**src/rtl/bus_addr_decoder.sv**
```systemverilog
// rtl/bus_addr_decoder.sv - registered base/mask bus decoder with wait states, ack handshake and timeout
// Fixed-priority window match, one-hot slave select, error on unmapped address or missing ack.
module bus_addr_decoder #(
  parameter int                      ADDR_W   = 13,
  parameter int                      DATA_W   = 32,
  parameter int                      NSLV     = 2,
  parameter logic [NSLV*ADDR_W-1:0]  SLV_BASE = {13'h1800, 13'h0000},
  parameter logic [NSLV*ADDR_W-1:0]  SLV_MASK = {13'h1800, 13'h0000},
  parameter logic [NSLV*4-1:0]       SLV_WAIT = {4'd0, 4'd1},
  parameter int                      TIMEOUT  = 16
) (
  input  logic                   clk,
  input  logic                   rst,
  input  logic                   m_req,
  input  logic                   m_we,
  input  logic [ADDR_W-1:0]      m_addr,
  input  logic [DATA_W-1:0]      m_wdata,
  output logic [DATA_W-1:0]      m_rdata,
  output logic                   m_ready,
  output logic                   m_err,
  output logic [NSLV-1:0]        s_sel,
  output logic                   s_we,
  output logic [ADDR_W-1:0]      s_addr,
  output logic [DATA_W-1:0]      s_wdata,
  input  logic [NSLV*DATA_W-1:0] s_rdata,
  input  logic [NSLV-1:0]        s_ack
);

  localparam int IW = (NSLV > 1) ? $clog2(NSLV) : 1;
  localparam int TW = $clog2(TIMEOUT + 1);
  localparam logic [TW-1:0] T_LAST = TW'(TIMEOUT - 1);

  typedef enum logic [1:0] {
    IDLE,
    ACCESS,
    RESP
  } state_t;

  state_t              state_q, state_d;
  logic [IW-1:0]       idx_q, idx_d;
  logic [3:0]          wcnt_q, wcnt_d;
  logic [TW-1:0]       tcnt_q, tcnt_d;
  logic [NSLV-1:0]     sel_d;
  logic                ready_d, err_d, we_d;
  logic [DATA_W-1:0]   rdata_d, wdata_d;
  logic [ADDR_W-1:0]   addr_d;

  logic                hit;
  logic [IW-1:0]       hit_idx;
  logic [3:0]          wait_hit;
  logic                ack_sel;
  logic [DATA_W-1:0]   rdata_sel;

  // Scan from the top index down so the lowest matching window is the last writer and wins.
  always_comb begin
    hit     = 1'b0;
    hit_idx = '0;
    for (int i = NSLV - 1; i >= 0; i--) begin
      if ((m_addr & SLV_MASK[i*ADDR_W +: ADDR_W]) ==
          (SLV_BASE[i*ADDR_W +: ADDR_W] & SLV_MASK[i*ADDR_W +: ADDR_W])) begin
        hit     = 1'b1;
        hit_idx = IW'(i);
      end
    end
  end

  always_comb begin
    wait_hit  = 4'd0;
    ack_sel   = 1'b0;
    rdata_sel = '0;
    for (int i = 0; i < NSLV; i++) begin
      if (hit_idx == IW'(i)) begin
        wait_hit = SLV_WAIT[i*4 +: 4];
      end
      if (idx_q == IW'(i)) begin
        ack_sel   = s_ack[i];
        rdata_sel = s_rdata[i*DATA_W +: DATA_W];
      end
    end
  end

  always_comb begin
    state_d = state_q;
    idx_d   = idx_q;
    wcnt_d  = wcnt_q;
    tcnt_d  = tcnt_q;
    sel_d   = s_sel;
    ready_d = 1'b0;
    err_d   = 1'b0;
    rdata_d = m_rdata;
    we_d    = s_we;
    addr_d  = s_addr;
    wdata_d = s_wdata;

    case (state_q)
      IDLE: begin
        if (m_req) begin
          we_d    = m_we;
          addr_d  = m_addr;
          wdata_d = m_wdata;
          if (hit) begin
            sel_d   = NSLV'(1) << hit_idx;
            idx_d   = hit_idx;
            wcnt_d  = wait_hit;
            tcnt_d  = '0;
            state_d = ACCESS;
          end else begin
            ready_d = 1'b1;
            err_d   = 1'b1;
            rdata_d = '0;
            state_d = RESP;
          end
        end
      end

      ACCESS: begin
        if (tcnt_q != {TW{1'b1}}) begin
          tcnt_d = tcnt_q + TW'(1);
        end
        if (wcnt_q != 4'd0) begin
          wcnt_d = wcnt_q - 4'd1;
        end
        // A late ack on the last allowed cycle still completes the transfer cleanly.
        if ((wcnt_q == 4'd0) && ack_sel) begin
          rdata_d = rdata_sel;
          ready_d = 1'b1;
          sel_d   = '0;
          state_d = RESP;
        end else if (tcnt_q == T_LAST) begin
          rdata_d = '0;
          ready_d = 1'b1;
          err_d   = 1'b1;
          sel_d   = '0;
          state_d = RESP;
        end
      end

      RESP: begin
        state_d = IDLE;
      end

      default: begin
        state_d = IDLE;
      end
    endcase
  end

  always_ff @(posedge clk) begin
    if (rst) begin
      state_q <= IDLE;
      idx_q   <= '0;
      wcnt_q  <= 4'd0;
      tcnt_q  <= '0;
      s_sel   <= '0;
      m_ready <= 1'b0;
      m_err   <= 1'b0;
      m_rdata <= '0;
      s_we    <= 1'b0;
      s_addr  <= '0;
      s_wdata <= '0;
    end else begin
      state_q <= state_d;
      idx_q   <= idx_d;
      wcnt_q  <= wcnt_d;
      tcnt_q  <= tcnt_d;
      s_sel   <= sel_d;
      m_ready <= ready_d;
      m_err   <= err_d;
      m_rdata <= rdata_d;
      s_we    <= we_d;
      s_addr  <= addr_d;
      s_wdata <= wdata_d;
    end
  end

endmodule
```
**config.mk**
```make
export PLATFORM = asap7
export DESIGN_NAME = bus_addr_decoder
export DESIGN_NICKNAME = d
export VERILOG_FILES = /design/src/rtl/bus_addr_decoder.sv
export SDC_FILE = /design/constraint.sdc
export NUM_CORES = 1
export LEC_CHECK = 0
export BUFFER_PORTS_ARGS = -buffer_cell BUFx2_ASAP7_75t_R
export CORE_UTILIZATION = 40
export CORNER = WC
export DETAILED_ROUTE_END_ITERATION = 16
export GPL_TIMING_DRIVEN = 0
export PLACE_DENSITY = 0.77
export SYNTH_ARGS = -nofsm -noshare
export SYNTH_HDL_FRONTEND = slang
export SYNTH_SLANG_ARGS = --single-unit
```
**constraint.sdc**
```tcl
# times in ps, capacitances in fF
create_clock -name clk -period 525 [get_ports clk]
set_input_delay 105 -clock clk [delete_from_list [all_inputs] [get_ports clk]]
set_output_delay 105 -clock clk [all_outputs]
set_load 1 [all_outputs]
```
==> Yosys cells after proc, flatten, opt, wreduce, memory -nomap -nowiden <==
Cells that the tools add are included.
Widths: inputs -> output; s select.
{ "op_classes": {"n_eq_ne": 7, "n_bitwise": 1, "n_reduce_logical": 14, "muxes": 17, "n_addsub": 2} }
{ "op_table": {"columns": ["cell", "n"], "rows": [
  ["$mux 32", 2],
  ["$mux 2", 5],
  ["$mux 5", 2],
  ["$pmux 5 s2", 1],
  ["$reduce_and 3->1", 3],
  ["$mux 4", 2],
  ["$pmux 2 s2", 2],
  ["$pmux 4 s2", 1],
  ["$ne 2x2->1 const B", 3],
  ["$reduce_and 2->1", 3],
  ["$add 5x1->5 const B", 1],
  ["$eq 5x4->1 const B", 1],
  ["$ne 5x5->1 const B", 1],
  ["$logic_not 4->1", 1],
  ["$reduce_bool 2->1", 2],
  ["$reduce_bool 4->1", 1],
  ["$sub 4x1->4 const B", 1],
  ["$ne 3x3->1 const B", 1],
  ["$reduce_or 3->1", 1],
  ["$eq 2x1->1 const B", 1],
  ["$logic_not 2->1", 1],
  ["$mux 1", 2],
  ["$reduce_or 2->1", 1],
  ["$logic_and 1x1->1", 1],
  ["$not 1->1", 1]
]} }
{ "word_totals": {"word_cells": 51, "reg_bits": 93, "input_bits": 115} }

==> Longest topological paths before layout <==
Gate-level depths: netlist of the first run.
{ "logic_depth": {"ltp_word": 4, "depth_mapped": 7, "ltp_nobuf": 4} }

==> Worst setup path after synthesis of the first run <==
No wires, ideal clock.
{ "synth_path": {"path_type": "register -> register", "startpoint": "register state_q[0]", "endpoint": "register m_rdata[0]", "arrival_time_ps": 336.1, "slack_ps": 161.6, "required_ps": 497.7, "path_stages_with_launch": 8, "setup_time_ps": 27.3, "path_cell_list": "DFFHQNx1 -> INVx2 -> AND2x4 -> BUFx12f -> NAND2x2 -> BUFx6f -> AO32x1 -> BUFx3"} }
{ "synth_via": {"elab_chain_cells": 2} }
{ "synth_lines": {"columns": ["item", "line_no", "rtl"], "rows": [
  ["start: declaration", "39", "state_t state_q, state_d;"],
  ["start signal: assignment", "162", "state_q <= state_d;"],
  ["$eq 2x1->1", "95", "case (state_q)"],
  ["$reduce_and 2->1 (no line)", null, null],
  ["end signal: assignment", "169", "m_rdata <= rdata_d;"],
  ["end: declaration", "18", "output logic [DATA_W-1:0] m_rdata,"]
]} }
No other way between the ends.
A chain may end at the register's enable or synchronous reset.

==> Worst setup path in the final report of the first run <==
{ "layout_path": {"startpoint": "register state_q[0]", "endpoint": "register wcnt_q[3]"} }
{ "layout_via": {"elab_chain_cells": 3} }
{ "layout_lines": {"columns": ["item", "line_no", "rtl"], "rows": [
  ["$eq 2x1->1 or $logic_not 2->1 (tied branches)", "95", null],
  ["$ne 2x2->1 (no line) or $reduce_bool 2->1 (tied branches)", null, null],
  ["$reduce_and 3->1 (no line)", null, null],
  ["end signal: assignment", "164", "wcnt_q <= wcnt_d;"],
  ["end: declaration", "41", "logic [3:0] wcnt_q, wcnt_d;"]
]} }
Parallel ways exist; a longest one is shown, timed or not.

==> flow_summary.json, run 1 <==
{
  "die_w_microns": 14.4,
  "antenna_left": 0,
  "slowest_delay_ps": 126,
  "maxCapViolCount": 0,
  "portBuffers": 161,
  "clockBufferDepth": 2,
  "fin_worst_skew_ps": 7.82,
  "num_vias": 4624,
  "crit_chain": "NAND3x2 -> INVx2 -> BUFx2 -> OR4x1 -> INVx1",
  "placed_area_sq_um": 75.9,
  "grt_usage_pct": 7.68,
  "area_growth_pct": 25.5,
  "powerDensity_mw_per_mm2": 4510,
  "drc": 0,
  "dieHeight_microns": 14.4,
  "grt_max_degree": 14,
  "netlist-cell-type-count": 35,
  "yosys_warnings": 1,
  "coreArea_sq_um": 150,
  "nets": 787,
  "vias_per_cell": 6.04,
  "hold_path_class": "in -> reg",
  "synth.cell_area_sq_um": 61.5,
  "critPathTopFamily": "simple AND/OR/NAND/NOR gates",
  "fin_crit_ps": 396,
  "status": "finished, final reports clean",
  "p_leak_nw": 1060,
  "netlist_top_cells_area": "DFFHQNx1, OA211x2, BUFx2, OR2x2, INVx1",
  "cp_max_fo": 10,
  "synth-seq-cells": 92,
  "cts-resized-gates": 0,
  "routed_wl_microns": 1310,
  "cts_tree": "built",
  "clock-sinks": 92,
  "slew_headroom_pct": 63.7,
  "dr.first_iter.drc_count": 161,
  "drt_first_pass_iters": 3,
  "ios": 197,
  "worst-slew-pin-transition_ps": 116,
  "clkLatencyLatePin_ps": 94,
  "final_area_sq_um": 77.2,
  "tns_ps": 0,
  "synthCells": 500,
  "critical_path_class": "reg -> reg",
  "synth_top_area_share_pct": 43.6,
  "dp_hpwl_microns": 1020,
  "critPathBufInv": 3,
  "routedWlPerCell_microns": 1.71,
  "maxSlewViolCount": 0,
  "n_antenna_cell": 0,
  "ys_seq_area_share_pct": 43.6,
  "fin_crit_sh_pct": 75.5,
  "grt_overflow": 0,
  "ctsHoldBuffers": 0,
  "finalHoldViolations": 0,
  "row_count": 45,
  "cp.arrival_ps": 471,
  "crit_path_top_delay_cell": "DFFHQNx1",
  "async_flop_share_pct": 0,
  "drive_gt1_share_pct": 58.5,
  "clock-root-buffer": "BUFx4",
  "rsz0062_at_grt": "no",
  "synth_top_cell_by_area": "DFFHQNx1",
  "worstSetupEndpointType": "register",
  "clock.fmax_ghz": 2.52,
  "place_congestion": 0.572,
  "synthTopCellsByCount": "DFFHQNx1, INVx1, BUFx2, OA211x2, OR2x2",
  "cts_buffers": 9,
  "p_total_uw": 348,
  "postCtsSetupBuffers": 0,
  "synth_ff_type": "DFFHQNx1",
  "setup_viol": 0,
  "synth.net_count": 615,
  "peakVddDrop_mv": 1.18,
  "grt_first_pass_wirelength_microns": 2090,
  "clk_pin_slew_worst_paths_ps": 39,
  "syn_avg_cell_area_sq_um": 0.123,
  "critPathLaunchType": "register",
  "htreeDepth": 3,
  "die_area_sq_um": 207,
  "start_util_pct": 40.9,
  "synth.most_common_cell": "DFFHQNx1",
  "grt_pass1_vias": 4539,
  "critPathRequiredTime_ps": 600
}
-- cells in the final DEF, fill, tap and decap left out, types with 5 or more instances in the layout --
cell	netlist	layout
OR2x2	48	48
BUFx3	31	31
INVx1	89	89
AO32x1	32	32
NAND2x1	6	6
BUFx2	74	237
NOR2x1	35	35
DFFHQNx1	92	92
OA211x2	48	48
BUFx4	0	9
AOI21x1	5	5
-- logic make-up (layout without fill, tap and decap cells) --
family	after synthesis	in the layout	share of synthesized area (%)
compound gates	97	97	18.8
buf+inv	202	377	21.2
flops	92	92	43.6
other cells	1	1	0.0711
simple gates	108	108	16.3
-- power breakdown --
part | total [mW] | internal [mW] | switching [mW]
Sequential | 0.184 | 0.179 | 0.00540
Clock | 0.0810 | 0.0311 | 0.0499
Combinational | 0.0828 | 0.0471 | 0.0349
Total | 0.348 | 0.257 | 0.0902
-- state kept, by name, summed over array words and instances, names as in the netlist --
signal / cells
s_addr: 13
state_q: 2
s_sel: 1
m_ready: 1
m_rdata: 32
tcnt_q: 5
s_wdata: 32
wcnt_q: 4
m_err: 1
s_we: 1
-- final cells by class --
type,count,area (sq um)
Buffer,111,9.04
Clock buffer,12,1.18
Clock inverter,2,0.146
Fill cell,775,73.0
Inverter,91,4.01
Multi-Input combinational cell,205,21.6
Sequential cell,92,26.8
Tap cell,90,2.62
Tie cell,1,0.0437
Timing Repair Buffer,161,11.7
-- metal layers --
layer / global-route usage [%] / vias up / wire length (microns)
M2: 16.7 / 2331 / 495
M4: 4.40 / 73 / 187
M5: 2.98 / 0 / 60
M6: 0 / 0 / 0
M1: - / 1881 / -
M7: 0 / - / 0
M3: 13.8 / 339 / 565
-- worst register-to-register path, stage by stage, from the launching register on --
cell,delay (ps)
DFFHQNx1,126
NAND3x2,69
INVx2,46
BUFx2,59
OR4x1,64
INVx1,15
-- per-stage QoR --
stage / hold WS, ps / std cells / worst slack, ps / utilization, %
after floorplan: 86.0 / 500 / 162 / -
after global placement: 89.6 / 751 / 126 / 50.5
after detailed placement: 93.1 / 751 / 125 / 50.5
after CTS: 63.1 / 765 / 123 / 51.4
after global routing: 58.4 / 765 / 113 / 51.4
final: 67.2 / 765 / 129 / 51.4
-- final timing paths --
check,startpoint,end,slack [ps],depth (start not counted)
setup / recovery,state_q[0]$_SDFFE_PP0P_,wcnt_q[3]$_SDFFE_PP0P_,129,5
hold / removal,s_rdata[20],m_rdata[20]$_SDFFE_PP0P_,67,3
setup reg to reg,state_q[0]$_SDFFE_PP0P_,wcnt_q[3]$_SDFFE_PP0P_,129,5
hold reg to reg,tcnt_q[3]$_SDFFE_PP0P_,tcnt_q[3]$_SDFFE_PP0P_,94,1
No activity file was read; power rests on OpenSTA's default activity.
==> inputs of run 2 (changes only) <==
==> constraint.sdc (replaced) <==
# times in ps, capacitances in fF
create_clock -name clk -period 400 [get_ports clk]
set_input_delay 80 -clock clk [delete_from_list [all_inputs] [get_ports clk]]
set_output_delay 80 -clock clk [all_outputs]
set_load 1 [all_outputs]
==> flow_summary.json, run 2 (same netlist as run 1, synthesis figures left out) <==
{
  "crit_chain": "AND4x2 -> AO32x2 -> NAND2x2 -> BUFx6f -> AO32x1 -> BUFx3",
  "ctsHoldBuffers": 0,
  "die_area_sq_um": 207,
  "stdcell_count": 768,
  "critical_path_class": "reg -> reg",
  "layout_commonest_cell": "BUFx2",
  "grt_overflow": 0,
  "n_antenna_cell": 0,
  "peakVddDrop_mv": 1.55,
  "maxCapViolCount": 0,
  "fin_crit_sh_pct": 96.2,
  "fin_crit_ps": 385,
  "setup_viol": 0,
  "grt_pass1_vias": 4539,
  "rsz0062_at_grt": "no",
  "critPathLaunchType": "register",
  "area_growth_pct": 26.0,
  "clock-root-buffer": "BUFx4",
  "holdWs_ps": 41.8,
  "nets": 790,
  "dp_hpwl_microns": 1020,
  "cp_max_fo": 10,
  "drt_first_pass_iters": 3,
  "p_switching_uw": 119,
  "fin_worst_skew_ps": 7.88,
  "place_congestion": 0.572,
  "worstSetupEndpointType": "register",
  "drive_gt1_share_pct": 58.8,
  "final_cell_mix": "BUFx2, DFFHQNx1, INVx1, OA211x2, OR2x2",
  "crit_path_top_delay_cell": "DFFHQNx1",
  "grt_max_degree": 14,
  "cts_buffers": 9,
  "finalHoldViolations": 0,
  "p_sw_share_pct": 26.0,
  "row_count": 45,
  "drc": 0,
  "dr.first_iter.drc_count": 140,
  "num_vias": 4607,
  "dp.cells": 751,
  "wl_m4_microns": 177,
  "die_w_microns": 14.4,
  "routed_wl_microns": 1330,
  "routedWlPerCell_microns": 1.73,
  "htreeDepth": 3,
  "clockBufferDepth": 2,
  "p_leak_nw": 1060,
  "critPathBufInv": 2,
  "slowest_delay_ps": 106,
  "status": "finished, final reports clean",
  "maxSlewViolCount": 0,
  "clkLatencyLatePin_ps": 94,
  "start_util_pct": 40.9,
  "m2_length_microns": 517,
  "powerDensity_mw_per_mm2": 5910,
  "grt_usage_pct": 7.68,
  "clock.fmax_ghz": 2.60,
  "hold_path_class": "in -> reg",
  "critPathTopFamily": "compound AO/OA/AOI/OAI gates",
  "critPathRequiredTime_ps": 473,
  "cp.arrival_ps": 458,
  "clock-sinks": 92,
  "p_seq_share_pct": 52.9,
  "clk_pin_slew_worst_paths_ps": 40,
  "reg_top3": "m_rdata: 32 flops, s_wdata: 32 flops, s_addr: 13 flops",
  "grt_first_pass_wirelength_microns": 2090,
  "comb_power_share_pct": 23.9,
  "vias_per_cell": 6.00,
  "cts_tree": "built",
  "tns_ps": 0,
  "clockPowerShare_pct": 23.3,
  "wl_m3_microns": 576,
  "slew_headroom_pct": 70.3,
  "portBuffers": 161,
  "coreArea_sq_um": 150,
  "antenna_left": 0,
  "dieHeight_microns": 14.4,
  "ios": 197,
  "internal_power_uw": 338,
  "worst-slew-pin-transition_ps": 95.2
}
==> run 2: area by class of cell <==
class	instances	area, sq um
fillers	778	72.7
flip-flops and latches	92	26.9
multi-input cells	206	21.8
repair buffers	163	11.9
plain buffers	111	9.04
inverters	91	4.01
well taps	90	2.62
clock buffers	12	1.18
clock inverters	2	0.146
tie cells	1	0.0437
==> run 2: worst register-to-register path, stage delays in order (launching register included) <==
cell,delay (ps)
DFFHQNx1,106
AND4x2,48
AO32x2,70
NAND2x2,38
BUFx6f,38
AO32x1,39
BUFx3,25
==> run 2: worst paths after layout <==
kind | start | to | slack (ps) | depth (start not counted)
worst min-delay path | s_rdata[0] | m_rdata[0]$_SDFFE_PP0P_ | 42 | 3
worst max-delay path | wcnt_q[2]$_SDFFE_PP0P_ | m_rdata[26]$_SDFFE_PP0P_ | 15 | 6
worst max register to register | wcnt_q[2]$_SDFFE_PP0P_ | m_rdata[26]$_SDFFE_PP0P_ | 15 | 6
worst min register to register | wcnt_q[3]$_SDFFE_PP0P_ | wcnt_q[3]$_SDFFE_PP0P_ | 94 | 2
==> run 2: stage by stage <==
step | setup WS, ps | utilization [%] | area [sq um] | power [mW]
floorplan | 36.6 | - | 61.5 | 0.325
global placement | 4.43 | 50.5 | 75.9 | 0.358
CTS | 1.66 | 51.4 | 77.2 | 0.461
finish | 15.2 | 51.6 | 77.5 | 0.458
detailed placement | 2.71 | 50.5 | 75.9 | 0.359
global route | 0.880 | 51.6 | 77.5 | 0.473
==> run 2: layer usage <==
metal,share of wire [%],GRT usage [%]
M7,0,0
M6,0,0
M5,4.5,2.98
M4,13,4.40
M3,43,13.8
M2,39,16.7
==> run 2: timing repair <==
item	CTS	global route
resized for setup	1	1
pin swaps	0	1
gates cloned	0	1
setup buffers	0	2
endpoints found under the setup margin	1	30
==> run 2: power by group through the flow <==
stage	clock network, mW	registers (mW)	logic [mW]
final	0.107	0.242	0.109
after floorplan	0	0.250	0.0748
after global placement	0	0.250	0.107
after global routing	0.115	0.243	0.115
after CTS	0.110	0.242	0.109
after detailed placement	0	0.251	0.108
